===== config.mk =====
export PLATFORM = asap7
export DESIGN_NAME = atomrvcore_ifu_prefetch
export DESIGN_NICKNAME = d
export VERILOG_FILES = /design/src/rtl/atomrvcore_ifu_prefetch.sv
export SDC_FILE = /design/constraint.sdc
export NUM_CORES = 1
export LEC_CHECK = 0
export BUFFER_PORTS_ARGS = -buffer_cell BUFx2_ASAP7_75t_R
export CAP_MARGIN = 25
export CORE_ASPECT_RATIO = 0.6
export CORE_MARGIN = 1
export CORE_UTILIZATION = 40
export CORNER = BC
export CTS_BUF_LIST = BUFx4_ASAP7_75t_R BUFx8_ASAP7_75t_R
export CTS_CLUSTER_SIZE = 40
export DETAILED_ROUTE_END_ITERATION = 8
export SLEW_MARGIN = 25
export SYNTH_ARGS = -nofsm -noshare
export SYNTH_HDL_FRONTEND = slang
export SYNTH_SLANG_ARGS = --single-unit

===== constraint.sdc =====
# times in ps, capacitances in fF
create_clock -name clk_i -period 970 [get_ports clk_i]
set_clock_uncertainty 10 [all_clocks]
set_input_delay 291 -clock clk_i [delete_from_list [all_inputs] [get_ports clk_i]]
set_output_delay 291 -clock clk_i [all_outputs]
set_load 1 [all_outputs]

===== src/rtl/atomrvcore_ifu_prefetch.sv =====
// Instruction fetch unit with prefetch buffer.
// Owns the fetch PC, issues word requests to instruction memory, buffers the
// returned words with their PCs in a small FIFO and presents them to decode.
// A redirect flushes the FIFO and turns every in-flight response into a
// stale one that is discarded when it arrives.
module atomrvcore_ifu_prefetch #(
   parameter int XLEN     = 32,
   parameter int DEPTH    = 4,
   parameter int MAX_OUTS = 2,
   parameter logic [XLEN-1:0] RESET_PC = '0
) (
   input  logic            clk_i,
   input  logic            PCrst_i,
   output logic            imem_req_o,
   output logic [XLEN-1:0] imem_addr_o,
   input  logic            imem_gnt_i,
   input  logic            imem_rvalid_i,
   input  logic [XLEN-1:0] imem_rdata_i,
   output logic            instr_valid_o,
   output logic [XLEN-1:0] instr_o,
   output logic [XLEN-1:0] instr_pc_o,
   input  logic            instr_ready_i,
   input  logic            br_en_i,
   input  logic            jal_en_i,
   input  logic            jalr_en_i,
   input  logic [XLEN-1:0] ctl_pc_i,
   input  logic [XLEN-1:0] imm_i,
   input  logic [XLEN-1:0] rs1_i,
   output logic [XLEN-1:0] link_o,
   output logic            misalign_o
);

   localparam int PW = $clog2(DEPTH);
   localparam int CW = $clog2(DEPTH + 1);
   localparam int SW = CW + 1;
   localparam int OW = $clog2(MAX_OUTS + 1);
   localparam int TW = (MAX_OUTS > 1) ? $clog2(MAX_OUTS) : 1;
   localparam logic [SW-1:0] DEPTH_S   = SW'(DEPTH);
   localparam logic [OW-1:0] MAX_OUT_S = OW'(MAX_OUTS);
   localparam logic [TW-1:0] TAG_LAST  = TW'(MAX_OUTS - 1);

   logic [XLEN-1:0] fetch_pc_reg;
   logic [XLEN-1:0] instr_mem [DEPTH];
   logic [XLEN-1:0] pc_mem [DEPTH];
   logic [PW-1:0]   wr_ptr_reg, rd_ptr_reg;
   logic [CW-1:0]   count_reg;
   logic [OW-1:0]   outs_reg, drop_reg;
   logic [XLEN-1:0] tag_mem [MAX_OUTS];
   logic [TW-1:0]   tag_wr_reg, tag_rd_reg;
   logic            misalign_reg;

   logic            redirect, issue, fire, resp, push, pop, head_valid;
   logic [XLEN-1:0] jalr_sum, target;
   logic [SW-1:0]   occupancy;

   // Redirect target: jalr has priority; branch and jal share the pc-relative form
   always_comb begin
      jalr_sum = rs1_i + imm_i;
      target   = ctl_pc_i + {imm_i[XLEN-2:0], 1'b0};
      if (jalr_en_i) begin
         target = jalr_sum & ~XLEN'(1);
      end
   end

   // Request/response/FIFO handshake decode; a redirect overrides issue and pop
   always_comb begin
      redirect   = br_en_i | jal_en_i | jalr_en_i;
      occupancy  = SW'(count_reg) + SW'(outs_reg);
      issue      = PCrst_i && (occupancy < DEPTH_S) && (outs_reg < MAX_OUT_S) && !redirect;
      fire       = issue && imem_gnt_i;
      resp       = imem_rvalid_i && (outs_reg != '0);
      push       = resp && (drop_reg == '0) && !redirect;
      head_valid = (count_reg != '0);
      pop        = head_valid && instr_ready_i && !redirect;
   end

   // Fetch PC: reload on redirect (word aligned), advance on every granted request
   always_ff @(posedge clk_i or negedge PCrst_i) begin
      if (!PCrst_i) begin
         fetch_pc_reg <= RESET_PC;
      end else if (redirect) begin
         fetch_pc_reg <= {target[XLEN-1:2], 2'b00};
      end else if (fire) begin
         fetch_pc_reg <= fetch_pc_reg + XLEN'(4);
      end
   end

   // Outstanding and stale-response counters; on redirect everything still in flight is stale
   always_ff @(posedge clk_i or negedge PCrst_i) begin
      if (!PCrst_i) begin
         outs_reg <= '0;
         drop_reg <= '0;
      end else begin
         outs_reg <= outs_reg + OW'(fire) - OW'(resp);
         if (redirect) begin
            drop_reg <= outs_reg - OW'(resp);
         end else if (resp && drop_reg != '0) begin
            drop_reg <= drop_reg - OW'(1);
         end
      end
   end

   // Tag queue pointers: one tag per outstanding request, consumed in order
   always_ff @(posedge clk_i or negedge PCrst_i) begin
      if (!PCrst_i) begin
         tag_wr_reg <= '0;
         tag_rd_reg <= '0;
      end else begin
         if (fire) tag_wr_reg <= (tag_wr_reg == TAG_LAST) ? '0 : tag_wr_reg + TW'(1);
         if (resp) tag_rd_reg <= (tag_rd_reg == TAG_LAST) ? '0 : tag_rd_reg + TW'(1);
      end
   end

   // Tag storage: remember the PC of each granted request
   always_ff @(posedge clk_i) begin
      if (fire) tag_mem[tag_wr_reg] <= fetch_pc_reg;
   end

   // FIFO pointers and occupancy; a redirect empties the buffer
   always_ff @(posedge clk_i or negedge PCrst_i) begin
      if (!PCrst_i) begin
         wr_ptr_reg <= '0;
         rd_ptr_reg <= '0;
         count_reg  <= '0;
      end else if (redirect) begin
         rd_ptr_reg <= wr_ptr_reg;
         count_reg  <= '0;
      end else begin
         if (push) wr_ptr_reg <= wr_ptr_reg + PW'(1);
         if (pop)  rd_ptr_reg <= rd_ptr_reg + PW'(1);
         count_reg <= count_reg + CW'(push) - CW'(pop);
      end
   end

   // FIFO storage, one write port per entry
   for (genvar gi = 0; gi < DEPTH; gi++) begin : g_entry
      // Capture the returned word with the PC of the request it answers
      always_ff @(posedge clk_i) begin
         if (push && wr_ptr_reg == PW'(gi)) begin
            instr_mem[gi] <= imem_rdata_i;
            pc_mem[gi]    <= tag_mem[tag_rd_reg];
         end
      end
   end

   // Misalignment flag: single-cycle pulse after a redirect to a non-word target
   always_ff @(posedge clk_i or negedge PCrst_i) begin
      if (!PCrst_i) begin
         misalign_reg <= 1'b0;
      end else begin
         misalign_reg <= redirect && (target[1:0] != 2'b00);
      end
   end

   assign imem_req_o    = issue;
   assign imem_addr_o   = fetch_pc_reg;
   assign instr_valid_o = head_valid;
   assign instr_o       = head_valid ? instr_mem[rd_ptr_reg] : '0;
   assign instr_pc_o    = head_valid ? pc_mem[rd_ptr_reg] : '0;
   assign link_o        = ctl_pc_i + XLEN'(4);
   assign misalign_o    = misalign_reg;

endmodule


===== asap7_excerpts/config.mk =====
# From asap7/config.mk (excerpt)
# A value set with ?= is a default, which the design's own settings replace.
export DONT_USE_CELLS          = *x1p*_ASAP7* *xp*_ASAP7*
export DONT_USE_CELLS          += SDF* ICG*
export MIN_ROUTING_LAYER       ?= M2
export MIN_CLK_ROUTING_LAYER   ?= M4
export MAX_ROUTING_LAYER       ?= M7

===== asap7_excerpts/tech.lef =====
# From asap7/lef/asap7_tech_1x_201209.lef (excerpt)
LAYER M2
  TYPE ROUTING ;
  DIRECTION HORIZONTAL ;
  WIDTH 0.018 ;
  PITCH 0.045 0.036 ;
END M2
LAYER M3
  TYPE ROUTING ;
  DIRECTION VERTICAL ;
  PITCH 0.036 ;
  WIDTH 0.018 ;
END M3
LAYER M4
  TYPE ROUTING ;
  DIRECTION HORIZONTAL ;
  PITCH 0.048 ;
  WIDTH 0.024 ;
END M4
LAYER M5
  TYPE ROUTING ;
  DIRECTION VERTICAL ;
  PITCH 0.048 ;
  WIDTH 0.024 ;
END M5
LAYER M6
  TYPE ROUTING ;
  DIRECTION HORIZONTAL ;
  PITCH 0.064 ;
  WIDTH 0.032 ;
END M6
LAYER M7
  TYPE ROUTING ;
  DIRECTION VERTICAL ;
  PITCH 0.064 ;
  WIDTH 0.032 ;
  TYPE ROUTING ;
  DIRECTION VERTICAL ;
END M7
# From asap7/lef/asap7sc7p5t_28_R_1x_220121a.lef (excerpt)
SITE asap7sc7p5t
  CLASS CORE ;
  SIZE 0.054 BY 0.270 ;
END asap7sc7p5t

===== asap7_excerpts/setRC.tcl =====
# From asap7/setRC.tcl (excerpt)
# kohm/um and fF/um, for estimates until the routed wires are extracted.
set_layer_rc -layer M2 -resistance 4.62311E-02 -capacitance 1.84542E-01
set_layer_rc -layer M3 -resistance 3.63251E-02 -capacitance 1.53955E-01
set_layer_rc -layer M4 -resistance 2.03083E-02 -capacitance 1.89434E-01
set_layer_rc -layer M5 -resistance 1.93005E-02 -capacitance 1.71593E-01
set_layer_rc -layer M6 -resistance 1.18619E-02 -capacitance 1.76146E-01
set_layer_rc -layer M7 -resistance 1.25311E-02 -capacitance 1.47030E-01
set_wire_rc -signal -resistance 3.23151E-02 -capacitance 1.73323E-01
set_wire_rc -clock -resistance 5.13971E-02 -capacitance 1.44549E-01

===== asap7_excerpts/cells.lib =====
/* Excerpt of the cell library that the flow read, with its values unchanged. Cells: for some kinds
   of gate, the type with the most total area after synthesis of the first run. Some cells of the
   worst setup path after layout of the first run are included. Some of that path's arcs have their
   delay table, with only the index points near the path's slews and loads. Of an arc's conditions,
   only those that set its delay on the path are kept. All files have the units and conditions of
   the first. Other cells, attributes and tables are omitted. */
/* asap7/lib/NLDM/asap7sc7p5t_AO_RVT_FF_nldm_211120.lib.gz */
library (asap7sc7p5t_AO_RVT_FF_nldm_211120) {
  delay_model : table_lookup;
  capacitive_load_unit (1,ff);
  leakage_power_unit : "1pW";
  time_unit : "1ps";
  voltage_unit : "1V";
  nom_temperature : 0;
  nom_voltage : 0.77;
  operating_conditions (PVT_0P77V_0C) {
    process : 1;
    temperature : 0;
    voltage : 0.77;
  }
  cell (AO21x1_ASAP7_75t_R) {
    area : 0.08748;
    leakage_power () {
      value : 82.0151;
    }
    pin (Y) {
      direction : output;
      function : "(A1 * A2) + (B)";
      max_capacitance : 46.08;
    }
    pin (A1) {
      direction : input;
      capacitance : 0.620008;
      rise_capacitance : 0.620008;
      fall_capacitance : 0.611597;
    }
    pin (A2) {
      direction : input;
      capacitance : 0.634173;
      rise_capacitance : 0.634173;
      fall_capacitance : 0.634001;
    }
    pin (B) {
      direction : input;
      capacitance : 0.634463;
      rise_capacitance : 0.626818;
      fall_capacitance : 0.634463;
    }
  }
}
/* asap7/lib/NLDM/asap7sc7p5t_INVBUF_RVT_FF_nldm_220122.lib.gz */
library (asap7sc7p5t_INVBUF_RVT_FF_nldm_211120) {
  lu_table_template (delay_template_7x7_x1) {
    variable_1 : input_net_transition;
    variable_2 : total_output_net_capacitance;
  }
  cell (BUFx2_ASAP7_75t_R) {
    area : 0.0729;
    pin (Y) {
      direction : output;
      function : "A";
      max_capacitance : 92.16;
      timing () {
        related_pin : "A";
        timing_sense : positive_unate;
        timing_type : combinational;
        cell_rise (delay_template_7x7_x1) {
          index_1 ("5, 10, 20");
          index_2 ("1.44, 2.88, 5.76, 11.52, 23.04");
          values ( \
            "12.833, 15.1458, 19.2469, 27.0069, 42.2618", \
            "14.375, 16.6819, 20.7855, 28.5441, 43.7948", \
            "17.1077, 19.4002, 23.4934, 31.2509, 46.5124" \
          );
        }
      }
    }
    pin (A) {
      direction : input;
      capacitance : 0.577042;
      rise_capacitance : 0.577042;
      fall_capacitance : 0.576706;
    }
  }
}
/* asap7/lib/NLDM/asap7sc7p5t_OA_RVT_FF_nldm_211120.lib.gz */
library (asap7sc7p5t_OA_RVT_FF_nldm_211120) {
  cell (OA21x2_ASAP7_75t_R) {
    area : 0.10206;
    leakage_power () {
      value : 118.393;
    }
    pin (Y) {
      direction : output;
      function : "(A1 * B) + (A2 * B)";
      max_capacitance : 92.16;
    }
    pin (A1) {
      direction : input;
      capacitance : 0.618357;
      rise_capacitance : 0.61012;
      fall_capacitance : 0.618357;
    }
    pin (A2) {
      direction : input;
      capacitance : 0.64849;
      rise_capacitance : 0.64849;
      fall_capacitance : 0.648421;
    }
    pin (B) {
      direction : input;
      capacitance : 0.636321;
      rise_capacitance : 0.636321;
      fall_capacitance : 0.629252;
    }
  }
}
/* asap7/lib/NLDM/asap7sc7p5t_SIMPLE_RVT_FF_nldm_211120.lib.gz */
library (asap7sc7p5t_SIMPLE_RVT_FF_nldm_250407) {
  lu_table_template (delay_template_7x7) {
    variable_1 : input_net_transition;
    variable_2 : total_output_net_capacitance;
  }
  cell (AND3x4_ASAP7_75t_R) {
    area : 0.20412;
    pin (Y) {
      direction : output;
      function : "(A * B * C)";
      max_capacitance : 184.32;
      timing () {
        related_pin : "C";
        timing_sense : positive_unate;
        timing_type : combinational;
        cell_rise (delay_template_7x7) {
          index_1 ("5, 10, 20");
          index_2 ("5.76, 11.52");
          values ( \
            "23.747, 28.6448", \
            "24.6117, 29.5085", \
            "26.0258, 30.9204" \
          );
        }
      }
    }
    pin (A) {
      direction : input;
      capacitance : 1.08526;
      rise_capacitance : 1.08323;
      fall_capacitance : 1.08526;
    }
    pin (B) {
      direction : input;
      capacitance : 1.04071;
      rise_capacitance : 1.04071;
      fall_capacitance : 1.00843;
    }
    pin (C) {
      direction : input;
      capacitance : 1.07619;
      rise_capacitance : 1.07619;
      fall_capacitance : 1.0428;
    }
  }
  cell (AND4x2_ASAP7_75t_R) {
    area : 0.11664;
    pin (Y) {
      direction : output;
      function : "(A * B * C * D)";
      max_capacitance : 92.16;
      timing () {
        related_pin : "D";
        timing_sense : positive_unate;
        timing_type : combinational;
        cell_rise (delay_template_7x7) {
          index_1 ("10, 20, 40");
          index_2 ("2.88, 5.76, 11.52");
          values ( \
            "30.1883, 35.5136, 44.4924", \
            "31.232, 36.5554, 45.5351", \
            "32.9151, 38.2894, 47.305" \
          );
        }
      }
    }
    pin (A) {
      direction : input;
      capacitance : 0.656848;
      rise_capacitance : 0.655768;
      fall_capacitance : 0.656848;
    }
    pin (B) {
      direction : input;
      capacitance : 0.613642;
      rise_capacitance : 0.613642;
      fall_capacitance : 0.602716;
    }
    pin (C) {
      direction : input;
      capacitance : 0.611367;
      rise_capacitance : 0.611367;
      fall_capacitance : 0.600087;
    }
    pin (D) {
      direction : input;
      capacitance : 0.629098;
      rise_capacitance : 0.629098;
      fall_capacitance : 0.616871;
    }
  }
  cell (AND5x2_ASAP7_75t_R) {
    area : 0.2916;
    pin (Y) {
      direction : output;
      function : "(A * B * C * D * E)";
      max_capacitance : 368.64;
      timing () {
        related_pin : "E";
        timing_sense : positive_unate;
        timing_type : combinational;
        cell_rise (delay_template_7x7) {
          index_1 ("5, 10, 20");
          index_2 ("5.76, 11.52, 23.04");
          values ( \
            "35.9003, 44.987, 61.1572", \
            "36.7176, 45.8078, 61.9676", \
            "37.9501, 47.04, 63.2101" \
          );
        }
      }
    }
    pin (A) {
      direction : input;
      capacitance : 1.08663;
      rise_capacitance : 1.08328;
      fall_capacitance : 1.08663;
    }
    pin (B) {
      direction : input;
      capacitance : 1.0386;
      rise_capacitance : 1.0386;
      fall_capacitance : 1.00759;
    }
    pin (C) {
      direction : input;
      capacitance : 1.07039;
      rise_capacitance : 1.07039;
      fall_capacitance : 1.03911;
    }
    pin (D) {
      direction : input;
      capacitance : 1.03709;
      rise_capacitance : 1.03709;
      fall_capacitance : 1.00225;
    }
    pin (E) {
      direction : input;
      capacitance : 1.02537;
      rise_capacitance : 1.02537;
      fall_capacitance : 0.990492;
    }
  }
  cell (NAND2x1_ASAP7_75t_R) {
    area : 0.08748;
    cell_leakage_power : 73.0228;
    leakage_power () {
      value : 73.0228;
    }
    pin (Y) {
      direction : output;
      function : "(!A) + (!B)";
      max_capacitance : 46.08;
    }
    pin (A) {
      direction : input;
      capacitance : 1.07898;
      rise_capacitance : 1.07898;
      fall_capacitance : 1.04531;
    }
    pin (B) {
      direction : input;
      capacitance : 1.08055;
      rise_capacitance : 1.07894;
      fall_capacitance : 1.08055;
    }
  }
  cell (XOR2x1_ASAP7_75t_R) {
    area : 0.17496;
    pin (Y) {
      direction : output;
      function : "(A * !B) + (!A * B)";
      max_capacitance : 46.08;
      timing () {
        related_pin : "B";
        timing_sense : positive_unate;
        timing_type : combinational;
        when : "!A";
        cell_rise (delay_template_7x7) {
          index_1 ("5, 10, 20");
          index_2 ("0.72, 1.44");
          values ( \
            "13.5361, 15.4472", \
            "14.7802, 16.7074", \
            "16.7028, 18.7044" \
          );
        }
      }
    }
    pin (A) {
      direction : input;
      capacitance : 1.70045;
      rise_capacitance : 1.70045;
      fall_capacitance : 1.6877;
    }
    pin (B) {
      direction : input;
      capacitance : 1.69692;
      rise_capacitance : 1.69692;
      fall_capacitance : 1.63552;
    }
  }
}
/* asap7/lib/NLDM/asap7sc7p5t_SEQ_RVT_FF_nldm_220123.lib */
library (asap7sc7p5t_SEQ_RVT_FF_nldm_220123) {
  cell (DFFHQNx1_ASAP7_75t_R) {
    area : 0.2916;
    leakage_power () {
      value : 150.698;
    }
    pin (QN) {
      direction : output;
      function : "IQN";
      max_capacitance : 46.08;
    }
    pin (CLK) {
      direction : input;
      capacitance : 0.52201;
      rise_capacitance : 0.517449;
      fall_capacitance : 0.52201;
    }
    pin (D) {
      direction : input;
      capacitance : 0.62135;
      rise_capacitance : 0.62135;
      fall_capacitance : 0.619256;
    }
    ff (IQN,IQNN) {
      clocked_on : "CLK";
      next_state : "!D";
    }
  }
}

# Word-level counts from Yosys, hierarchy flattened
# Memory sizes are Yosys's and may differ from the RTL's.
# Cells that the tools add are included.
word_totals:
  ff_bits: 46
  mem_bits_rw: 320
  inputBits: 136
  out_inout_bits: 131
  wordCells: 107
  memories: 3
op_classes:
  add_sub_neg: 15
  magnitude_cmp: 2
  n_eq_ne: 3
  muxes: 40
  bitwise_logic: 3
  reduce_logical: 32
mem_list:
  columns: ["name", "words", "word_bits", "read_ports", "rd_ports_with_merged_regs", "write_ports", "line", "text"]
  rows:
  - ["instr_mem", 4, 32, 1, 0, 1, "43", "logic [XLEN-1:0] instr_mem [DEPTH];"]
  - ["pc_mem", 4, 32, 1, 0, 1, "44", "logic [XLEN-1:0] pc_mem [DEPTH];"]
  - ["tag_mem", 2, 32, 1, 0, 1, "48", "logic [XLEN-1:0] tag_mem [MAX_OUTS];"]
op_table:
  columns: ["cell", "n"]
  rows:
  - ["32-bit 2-to-1 mux", 11]
  - ["32-bit OR reduction", 6]
  - ["32-bit by 3-bit adder with 32-bit output (second input constant)", 2]
  - ["32-bit adder", 2]
  - ["2-bit 2-to-1 mux", 10]
  - ["1-bit 2-to-1 mux", 18]
  - ["1-bit logical AND", 15]
  - ["2-bit nonzero test", 6]
  - ["2-bit by 1-bit adder with 2-bit output (second input constant)", 2]
  - ["3-bit by 2-bit adder with 4-bit output", 1]
  - ["2-bit equality test (second input constant)", 2]
  - ["2-bit zero test", 2]
  - ["4-bit by 3-bit < comparator with 1-bit output (second input constant)", 1]
  - ["2-bit by 1-bit subtractor with 2-bit output", 2]
  - ["3-bit by 1-bit adder with 3-bit output", 1]
  - ["3-bit 2-to-1 mux", 1]
  - ["3-bit nonzero test", 1]
  - ["3-bit by 1-bit subtractor with 3-bit output", 1]
  - ["1-bit adder (second input constant)", 2]
  - ["2-bit by 1-bit adder with 2-bit output", 1]
  - ["2-bit by 1-bit equality test with 1-bit output (second input constant)", 1]
  - ["2-bit < comparator (second input constant)", 1]
  - ["1-bit OR", 2]
  - ["2-bit AND reduction", 1]
  - ["other kinds (3)", 3]

# Longest topological paths before layout
# Gate-level depths: netlist of the first run.
logic_depth:
  word_depth: 11
  depth_mapped: 11

# Least setup slack after synthesis of the first run
# Ideal clock, no wire load.
synth_timing:
  path_kind: "input-to-output"
  from: "in ctl_pc_i[4]"
  to: "out link_o[31]"
  arrival_ps: 522.3
  required_ps: 669.0
  setup_slack_ps: 146.7
  cell_stages: 9
  path_cell_list: "BUFx4f -> AND5x2 -> AND4x2 -> AND3x2 -> AND4x2 -> AND3x4 -> AND3x4 -> AND5x2 -> XOR2x1"
synth_via:
  elab_chain_cells: 1
synth_lines:
  columns: ["item", "line", "text"]
  rows:
  - ["start, declared", "26", "input logic [XLEN-1:0] ctl_pc_i,"]
  - ["32-bit by 3-bit adder with 32-bit output", "160", "assign link_o = ctl_pc_i + XLEN'(4);"]
  - ["end, declared", "29", "output logic [XLEN-1:0] link_o,"]
# No other way between the ends.

# Final worst setup path of the first run
layout_timing:
  from: "in ctl_pc_i[3]"
  to: "out link_o[31]"
# Same word-level chain as after synthesis.

# Cells and area after synthesis of the first run, for the excerpt's cell types
synth_cells_by_type:
  columns: ["cell", "n", "area_um2"]
  rows:
  - ["DFFHQNx1", 308, 89.813]
  - ["AO21x1", 354, 30.968]
  - ["NAND2x1", 229, 20.033]
  - ["OA21x2", 187, 19.085]
  - ["BUFx2", 189, 13.778]
  - ["AND5x2", 2, 0.583]
  - ["AND4x2", 4, 0.467]
  - ["AND3x4", 2, 0.408]
  - ["XOR2x1", 2, 0.350]
  - ["types not in the excerpt (43)", 1359, 151.311]
  - ["all cells", 2636, 326.796]

# Cell delays on the worst setup path of the routed design of the first run
# With extracted wires. A load is pins plus wire; the timer also models wire resistance, so a delay can differ from the table's value at that load.
layout_launch:
  path_kind: "input-to-output"
  port_arrival_ps: 291.0
layout_path_arcs:
  columns: ["cell", "arc", "edges", "wire_delay_in_ps", "in_slew_ps", "load_cap_fF", "arc_delay_ps", "out_arrival_ps"]
  rows:
  - ["BUFx2", "A to Y", "rise to rise", 0.0, 0.1, 12.10, 25.1, 316.1]
  - ["AND5x2", "B to Y", "rise to rise", 2.0, 41.6, 4.62, 37.0, 355.1]
  - ["AND4x2", "D to Y", "rise to rise", 1.2, 22.8, 4.53, 34.1, 390.4]
  - ["AND3x2", "B to Y", "rise to rise", 1.0, 22.9, 4.70, 29.5, 421.0]
  - ["AND4x2", "D to Y", "rise to rise", 1.0, 21.6, 3.58, 32.4, 454.4]
  - ["AND3x4", "C to Y", "rise to rise", 0.6, 19.4, 7.56, 26.7, 481.7]
  - ["AND3x4", "B to Y", "rise to rise", 2.2, 20.2, 5.44, 25.9, 509.9]
  - ["AND5x2", "E to Y", "rise to rise", 0.6, 15.0, 1.74, 31.0, 541.4]
  - ["XOR2x1", "B to Y", "rise to rise", 0.1, 12.9, 0.64, 15.1, 556.6]
  - ["BUFx2", "A to Y", "rise to rise", 0.0, 10.8, 1.16, 14.1, 570.8]
layout_capture:
  arrival_ps: 570.9
  required_ps: 669.0
  setup_slack_ps: 98.1

==> out/metrics.csv, run 1 <==
metric,value,unit
ANT nets after route,0,
TNS Setup,0,ps
height of the chip,24.1,um
Tcrit/Tclk final,89.9,%
asr flop ratio synth,12.5,%
Vias,24100,
"commonest non-fill, non-tap cells in the layout","AO21x1, DFFHQNx1, BUFx2",
Buf/Inv on CP,2,
Post-route DRC,0,
area of the die,939,um^2
Initial DRC Count,539,
ant diodes,0,
max reg flops,128,
Layout Cells excl Fill,3036,
final wirelength,7.85,mm
Root Buffer,BUFx8,
top cell type's share of synthesized area,27.5,%
"top cells by area, synth","DFFHQNx1, AO21x1, NAND2x1",
Worst Path Required,669,ps
Pwr Density,6780,nW/um^2
Worst-path clk slew,13,ps
maximum vdd ir drop,0.00245,V
"slowest stage delay, CP",37,ps
synthesis-to-layout area growth,7.89,%
row count,81,
Unique masters post-synth,52,
Port Buffers,262,
"commonest non-fill, non-tap cell in the layout",AO21x1,
clock sink count,352,
Synth area leader,DFFHQNx1,
Slew @ Worst Pin,224,ps
max-cap viol count,0,
run status,finished clean,
Synth Register Bits,352,
Top reg by flops,instr_mem,
slowest cell on the critical path,AND5x2,
GP Congestion,0.592,
Mapped Area,327,um^2
# IOs,267,
Setup Crit Path Kind,primary input to output port,
Syn Inst Count,2636,
largest registers,"instr_mem (128), pc_mem (120), tag_mem (60)",
commonest register cell after synthesis,DFFHQNx1,
Lkg Pwr,234,nW
Critical Path AT,571,ps
number of global-route vias before repair,22100,
max-slew violations,0,
Filler cells,3972,
DP Wirelength,5.65,mm
Critical Path Fanout Max,14,
routed len/inst,2.59,um
GRT overflow,0,
proportion of layout cells with a drive suffix above 1,40.5,%
crit-path cells,BUFx2 -> AND5x2 -> AND4x2 -> AND3x2 -> AND4x2 -> AND3x4 -> AND3x4 -> AND5x2 -> XOR2x1 -> BUFx2,
startpoint types,primary input,
"Clk Latency, worst-skew pair",64,ps
class of the worst hold path,flop to flop,
clk buf depth,3,
"Hold Vio Cnt, Final",0,
CTS tree,built,
first-pass GRT wire length,11.9,mm
Core ar.,805,um^2
relative slew slack,30.0,%
kind of cell adding the most delay to the critical path,simple AND/OR/NAND/NOR gates,
Die W,38.9,um
total setup buffers inserted after CTS,0,
cts repair resizes,0,
clock buffer count from CTS,39,
Starting Density,40.6,%
sequential share of the synthesized area,32.6,%
final layout net count,2947,
Pre-Repair DR Iteration Count,4,
unrepaired setup endpoints after global routing,no,
GRT Overall Usage,9.67,%
largest net degree at the start of global routing,116,
hold-fix buffers at CTS,0,
vias per cell,7.95,
syn avg cell area,0.124,um^2
final setup violation count,0,
Yosys warning total,1,
Fmax,1150,MHz
post-layout min period,872,ps
CP endpoint kind,output port,
CTS H-tree depth,2,
Inst Count DP,2966,
-- power breakdown --
part | leakage, nW | internal [W] | switching (W)
Sequential | 48.2 | 0.000854 | 0.000133
Clock | 8.50 | 0.000254 | 0.000197
Combinational | 177 | 0.000508 | 0.000444
-- cell type report --
cell class	instances	area [um^2]	share of cell area [%]
sequential	352	106	30.2
multi-input combinational	1862	196	55.6
timing repair buffer	287	22.5	6.38
clock buffer	59	9.59	2.72
tap	203	5.92	1.68
clock inverter	7	0.452	0.128
tie	48	2.10	0.595
inverter	218	9.54	2.70
-- final timing paths --
check / slack [ps] / depth (start not counted) / startpoint / to
min: 34 / 1 / imem_addr_o[5] / imem_addr_o[5]
max: 98 / 10 / ctl_pc_i[3] / link_o[31]
min in group asynchronous: 243 / 2 / PCrst_i / drop_reg[1]
max reg2reg: 598 / 9 / outs_reg[0] / imem_addr_o[28]
max in group asynchronous: 660 / 2 / PCrst_i / imem_addr_o[26]
min reg2reg: 34 / 1 / imem_addr_o[5] / imem_addr_o[5]
-- logic make-up after synthesis --
family / count (synthesis) / synth area share (%)
AOI/OAI and AO/OA: 815 / 26.5
xor gates and xnor gates: 169 / 8.30
adders and majority gates: 44 / 1.83
buffers and inverters: 420 / 7.56
DFF: 352 / 32.6
other: 2 / 0.0268
and+or+nand+nor: 834 / 23.1
-- synthesized netlist by cell type, types with 4 or more instances --
cell type      n
AO21x1       354
DFFHQNx1     308
NAND2x1      229
INVx1        218
NOR2x1       205
BUFx2        189
OA21x2       187
AND2x2       161
OA211x2      156
XOR2x2        86
XNOR2x2       81
OR3x1         62
AND3x1        58
DFFASRHQNx1   44
MAJx2         41
OR2x2         36
AND4x1        33
AO221x1       23
AOI21x1       18
OR4x1         15
OAI21x1       10
AO32x1         9
OR5x1          9
AO31x2         8
AOI211x1       8
AND5x1         6
AO211x2        6
AOI221x1       6
AO222x2        5
AOI22x1        5
BUFx3          5
BUFx4f         5
NAND3x1        5
NOR3x1         5
OA31x2         5
AND4x2         4
AO22x1         4
OA22x2         4
-- through the flow --
step           setup WS (ps)  total power, W  util [%]  cell area [um^2]  hold slack, ps
3_3_place_gp             105         0.00194      42.3               341            32.7
5_1_grt                 92.2         0.00247      43.8               353            36.1
3_5_place_dp             102         0.00195      42.4               341            34.4
4_1_cts                  101         0.00239      43.6               351            34.7
2_1_floorplan            147         0.00183         -               329            30.8
6_report                98.1         0.00239      43.8               353            34.0
-- routing by layer --
metal / share of wire, % / wire (um) / GRT usage (%)
M2: 44 / 3430 / 24.9
M3: 42 / 3330 / 17.2
M4: 9.1 / 717 / 2.83
M5: 4.7 / 371 / 2.79
M6: 0.064 / 5 / 0
M7: 0 / 0 / 0
Note: power is estimated with default switching activity, not from simulation.
==> run 2, diff against run 1 <==
--- a/config.mk
+++ b/config.mk
@@ -7,13 +7,13 @@
 export LEC_CHECK = 0
 export BUFFER_PORTS_ARGS = -buffer_cell BUFx2_ASAP7_75t_R
 export CAP_MARGIN = 25
-export CORE_ASPECT_RATIO = 0.6
 export CORE_MARGIN = 1
 export CORE_UTILIZATION = 40
 export CORNER = BC
 export CTS_BUF_LIST = BUFx4_ASAP7_75t_R BUFx8_ASAP7_75t_R
 export CTS_CLUSTER_SIZE = 40
 export DETAILED_ROUTE_END_ITERATION = 8
+export SKIP_LAST_GASP = 1
 export SLEW_MARGIN = 25
 export SYNTH_ARGS = -nofsm -noshare
 export SYNTH_HDL_FRONTEND = slang
==> run 2 against run 1 <==
Compared with the run above:
- routed wire length fell by 4.9%
- global-route usage fell by 0.29 points
- cell count rose by 2.1%
- final area rose by 0.74%
- clock-buffer cell count did not move
- critical path type unchanged
==> out/metrics.csv, run 2 (synthesized netlist as in run 1, its figures left out) <==
metric,value,unit,change
TNS Setup,0,ps,unchanged
"commonest non-fill, non-tap cell in the layout",AO21x1,,
Filler cells,4042,,+1.8%
hold-fix buffers at CTS,0,,unchanged
Vias,23400,,-3.2%
Setup WS pre-CTS,108,ps,+6.35 ps
final wirelength,7.47,mm,-4.9%
Critical Path Fanout Max,14,,unchanged
flop2flop setup slack,578,ps,-20 ps
run status,finished clean,,
total setup buffers inserted after CTS,0,,unchanged
GP Congestion,0.565,,-4.5%
final setup violation count,0,,unchanged
proportion of layout cells with a drive suffix above 1,40.5,%,+0.084 points
Fmax,1160,MHz,+1.0%
final layout net count,2948,,+0.034%
power consumption,0.00239,W,about the same
worst hold margin,33.4,ps,-0.670 ps
"Clk Latency, worst-skew pair",66,ps,+2 ps
area of the die,935,um^2,-0.40%
reg-to-reg critical path startpoint,count_reg[0],,
Critical path origin,ctl_pc_i[3],,
Initial DRC Count,442,,-18%
max reg flops,128,,unchanged
kind of cell adding the most delay to the critical path,simple AND/OR/NAND/NOR gates,,
post-layout min period,863,ps,-8.61 ps
Starting Density,40.4,%,-0.14 points
slowest cell on the critical path,AND5x2,,
startpoint types,primary input,,
Core ar.,808,um^2,+0.36%
Die W,30.6,um,-21%
"Hold Vio Cnt, Final",0,,unchanged
clock sink count,352,,unchanged
CTS H-tree depth,2,,unchanged
Tcrit/Tclk final,89.0,%,-0.89 points
Top reg by flops,instr_mem,,
final worst slack,107,ps,+8.61 ps
worst reg2reg path endpoint,tag_mem[1][23],,
worst reg2reg path depth,5,,-4
"slowest stage delay, CP",36,ps,about the same
Pre-Repair DR Iteration Count,4,,unchanged
"commonest non-fill, non-tap cells in the layout","AO21x1, DFFHQNx1, BUFx2",,
GRT overflow,0,,unchanged
clk buf depth,3,,unchanged
Port Buffers,262,,unchanged
cts repair resizes,0,,unchanged
first-pass GRT wire length,11.4,mm,-4.0%
vias per cell,7.54,,-5.2%
largest net degree at the start of global routing,138,,+19%
DP Wirelength,5.21,mm,-7.8%
synthesis-to-layout area growth,8.69,%,
Post-route DRC,0,,unchanged
ANT nets after route,0,,unchanged
Setup Crit Path Kind,primary input to output port,,
class of the worst hold path,flop to flop,,
Worst-path clk slew,12,ps,about the same
clock buffer count from CTS,42,,+7.7%
Critical Path AT,562,ps,-9 ps
crit-path cells,BUFx2 -> AND5x2 -> AND4x2 -> AND3x2 -> AND4x2 -> AND3x4 -> AND3x4 -> AND5x2 -> XOR2x1 -> BUFx2,,
Setup crit end,link_o[31],,
max-slew violations,0,,unchanged
relative slew slack,32.4,%,+2.4 points
CTS tree,built,,
height of the chip,30.6,um,+27%
GRT Overall Usage,9.39,%,-0.29 points
Worst Path Required,669,ps,about the same
routed len/inst,2.41,um,-6.9%
maximum vdd ir drop,0.00227,V,-7.5%
unrepaired setup endpoints after global routing,no,,
Pwr Density,6730,nW/um^2,-0.76%
WP depth,10,,unchanged
Root Buffer,BUFx8,,
row count,105,,+30%
Slew @ Worst Pin,216,ps,-7.58 ps
ant diodes,0,,unchanged
max-cap viol count,0,,unchanged
CP endpoint kind,output port,,
largest registers,"instr_mem (128), pc_mem (120), tag_mem (60)",,
# IOs,267,,unchanged
number of global-route vias before repair,21400,,-3.2%
Buf/Inv on CP,2,,unchanged
Lkg Pwr,235,nW,+0.52%
[run 2: cell types whose count changed in the layout (fill, tap and decap cells not counted)]
cell / change
BUFx3: -4
INVx2: +4
BUFx16f: +3
INVx3: +2
BUFx6f: -1
[run 2: metrics by stage]
| stage | utilization, % | area, um^2 | instances |
|---|---|---|---|
| 2_1_floorplan | - | 329 | 2682 |
| 3_3_place_gp | 42.3 | 342 | 3020 |
| 3_5_place_dp | 42.3 | 342 | 3020 |
| 4_1_cts | 43.6 | 353 | 3092 |
| 5_1_grt | 43.9 | 355 | 3100 |
| 6_report | 43.9 | 355 | 3100 |
[run 2: cell type report]
class | instances | area [um^2] | area share, %
Inverter | 218 | 9.54 | 2.68
Clock buffer | 59 | 9.59 | 2.70
Tie cell | 48 | 2.10 | 0.591
Tap cell | 263 | 7.67 | 2.16
Sequential cell | 352 | 106 | 30.0
Multi-Input combinational cell | 1862 | 196 | 55.2
Clock inverter | 13 | 0.831 | 0.234
Timing Repair Buffer | 285 | 23.0 | 6.47
[run 2: worst min-delay path by stage]
stage                         from  cells after the start  slack, ps        endpoint
finish              imem_addr_o[5]                      1         33  imem_addr_o[5]
global route        imem_addr_o[5]                      1         35  imem_addr_o[5]
CTS                 imem_addr_o[5]                      1         33  imem_addr_o[5]
detailed placement  imem_addr_o[5]                      1         33  imem_addr_o[5]
global placement    imem_addr_o[5]                      1         33  imem_addr_o[5]
floorplan           imem_addr_o[5]                      1         31  imem_addr_o[5]
[run 2: layer usage]
metal,routed length [um],global-route usage [%]
M5,210,1.89
M4,718,3.28
M7,0,0
M6,0,0
M2,3110,22.6
M3,3430,18.1
[run 2: power by group]
group          internal (W)  leakage, nW  switching, W
sequential         0.000855         48.2      0.000137
combinational      0.000506          178      0.000435
clock              0.000256         8.72      0.000202
total               0.00162          235      0.000773
[run 2: worst reg2reg max path: cells and delay by family (launching register included)]
family           cells  stage delay [ps]
AND/OR/NAND/NOR      4              269
flip-flops           1               58
AO/OA/AOI/OAI        1               50
==> run 3, diff against run 2 <==
--- a/config.mk
+++ b/config.mk
@@ -7,12 +7,15 @@
 export LEC_CHECK = 0
 export BUFFER_PORTS_ARGS = -buffer_cell BUFx2_ASAP7_75t_R
 export CAP_MARGIN = 25
+export CELL_PAD_IN_SITES_DETAIL_PLACEMENT = 0
+export CELL_PAD_IN_SITES_GLOBAL_PLACEMENT = 1
 export CORE_MARGIN = 1
 export CORE_UTILIZATION = 40
 export CORNER = BC
 export CTS_BUF_LIST = BUFx4_ASAP7_75t_R BUFx8_ASAP7_75t_R
 export CTS_CLUSTER_SIZE = 40
 export DETAILED_ROUTE_END_ITERATION = 8
+export PLACE_DENSITY_LB_ADDON = 0.1
 export SKIP_LAST_GASP = 1
 export SLEW_MARGIN = 25
 export SYNTH_ARGS = -nofsm -noshare
==> run 3 against run 2 <==
Compared with the run above:
- highest routed layer unchanged
- largest power group unchanged
- final area is essentially flat
- worst setup slack improved by 1.4 ps
- clock power increased by 7.4%
- critical path depth stayed put
- combinational power about the same
- critical endpoint unchanged
==> out/metrics.csv, run 3 (synthesized netlist as in run 1, its figures left out) <==
metric,value,unit,change
Buf/Inv on CP,2,,unchanged
Worst Path Required,669,ps,about the same
ant diodes,0,,unchanged
Setup Crit Path Kind,primary input to output port,,
startpoint types,primary input,,
Slew @ Worst Pin,239,ps,+22.7 ps
kind of cell adding the most delay to the critical path,simple AND/OR/NAND/NOR gates,,
vias per cell,7.49,,-0.67%
Vias,23200,,-0.70%
Core ar.,808,um^2,unchanged
max-cap viol count,0,,unchanged
CTS tree,built,,
"slowest stage delay, CP",36,ps,about the same
CP endpoint kind,output port,,
total setup buffers inserted after CTS,0,,unchanged
Pre-Repair DR Iteration Count,4,,unchanged
proportion of layout cells with a drive suffix above 1,40.6,%,about the same
power consumption,0.00242,W,+1.4%
final layout net count,2944,,-0.14%
GP Congestion,0.548,,-2.9%
clk buf depth,3,,unchanged
Worst-path clk slew,11,ps,about the same
design area,355,um^2,about the same
row count,105,,unchanged
class of the worst hold path,flop to flop,,
area of the die,935,um^2,unchanged
Setup WS pre-CTS,107,ps,-0.894 ps
flop2flop setup slack,601,ps,+24 ps
largest net degree at the start of global routing,120,,-13%
final worst slack,108,ps,+1.42 ps
synthesis-to-layout area growth,8.72,%,about the same
Lkg Pwr,234,nW,-0.32%
final wirelength,7.63,mm,+2.1%
slowest cell on the critical path,AND5x2,,
run status,finished clean,,
TNS Setup,0,ps,unchanged
Critical Path Fanout Max,14,,unchanged
cts repair resizes,0,,unchanged
Top reg by flops,instr_mem,,
Starting Density,40.4,%,unchanged
unrepaired setup endpoints after global routing,no,,
post-layout min period,862,ps,-1.42 ps
"commonest non-fill, non-tap cells in the layout","AO21x1, DFFHQNx1, BUFx2",,
CTS H-tree depth,2,,unchanged
number of global-route vias before repair,21100,,-1.1%
Critical Path AT,561,ps,about the same
first-pass GRT wire length,11.5,mm,+0.96%
DP Wirelength,5.33,mm,+2.2%
Initial DRC Count,504,,+14%
GRT overflow,0,,unchanged
"Hold Vio Cnt, Final",0,,unchanged
Pwr Density,6830,nW/um^2,+1.4%
# IOs,267,,unchanged
max reg flops,128,,unchanged
clock sink count,352,,unchanged
hold-fix buffers at CTS,0,,unchanged
Fmax,1160,MHz,+0.16%
height of the chip,30.6,um,unchanged
max-slew violations,0,,unchanged
final setup violation count,0,,unchanged
Post-route DRC,0,,unchanged
crit-path cells,BUFx2 -> AND5x2 -> AND4x2 -> AND3x2 -> AND4x2 -> AND3x4 -> AND3x4 -> AND5x2 -> XOR2x1 -> BUFx2,,
largest registers,"instr_mem (128), pc_mem (120), tag_mem (60)",,
Port Buffers,262,,unchanged
"Clk Latency, worst-skew pair",66,ps,about the same
maximum vdd ir drop,0.00195,V,-14%
routed len/inst,2.46,um,+2.2%
relative slew slack,25.3,%,-7.1 points
"commonest non-fill, non-tap cell in the layout",AO21x1,,
GRT Overall Usage,9.55,%,+0.17 points
Filler cells,4235,,+4.8%
"Cell Area, Placed",342,um^2,about the same
Tcrit/Tclk final,88.9,%,-0.15 points
ANT nets after route,0,,unchanged
Root Buffer,BUFx8,,
Die W,30.6,um,unchanged
clock buffer count from CTS,43,,+2.4%
-- run 3: area by class of cell --
class	count	area [um^2]	share of cell area, %
Sequential cell	352	106	30.0
Timing Repair Buffer	280	21.8	6.13
Tap cell	263	7.67	2.16
Tie cell	48	2.10	0.591
Clock inverter	10	0.977	0.275
Inverter	218	9.54	2.68
Clock buffer	66	10.7	3.02
Multi-Input combinational cell	1862	196	55.2
-- run 3: per-layer routing --
metal	vias up	share of wire [%]	global-route usage (%)	wire length [um]
M7	-	0	0	0
M2	12700	43	23.4	3280
M3	1034	45	18.2	3430
M1	9238	-	-	-
M4	204	9.1	3.06	691
M6	0	0	0	0
M5	0	3.0	2.04	231
-- run 3: where the power goes --
part           switching, W  internal (W)  total, W
Combinational      0.000433      0.000505  0.000939
Sequential         0.000139      0.000855  0.000994
Clock              0.000206      0.000286  0.000492
Total              0.000778       0.00165   0.00242
-- run 3: final timing paths --
path,from,end,depth (start not counted)
max in group asynchronous,PCrst_i,misalign_o,1
max,ctl_pc_i[3],link_o[31],10
min,imem_addr_o[5],imem_addr_o[5],1
min reg2reg,imem_addr_o[5],imem_addr_o[5],1
max reg2reg,count_reg[0],tag_mem[1][2],6
min in group asynchronous,PCrst_i,imem_addr_o[26],1
-- run 3: metrics by stage --
step / utilization [%] / hold slack [ps] / cells
final: 44.0 / 33.9 / 3099
after global routing: 44.0 / 36.3 / 3099
after CTS: 43.8 / 34.3 / 3095
after detailed placement: 42.4 / 34.0 / 3019
after global placement: 42.4 / 34.8 / 3019
after floorplan: - / 30.8 / 2682
-- run 3: worst reg2reg max path: stages (launching register included) --
cell and delay, ps:
DFFASRHQNx1 57, OR3x1 29, AND5x1 26, NAND2x1 53
BUFx3 51, NOR2x1 89, OA21x2 50
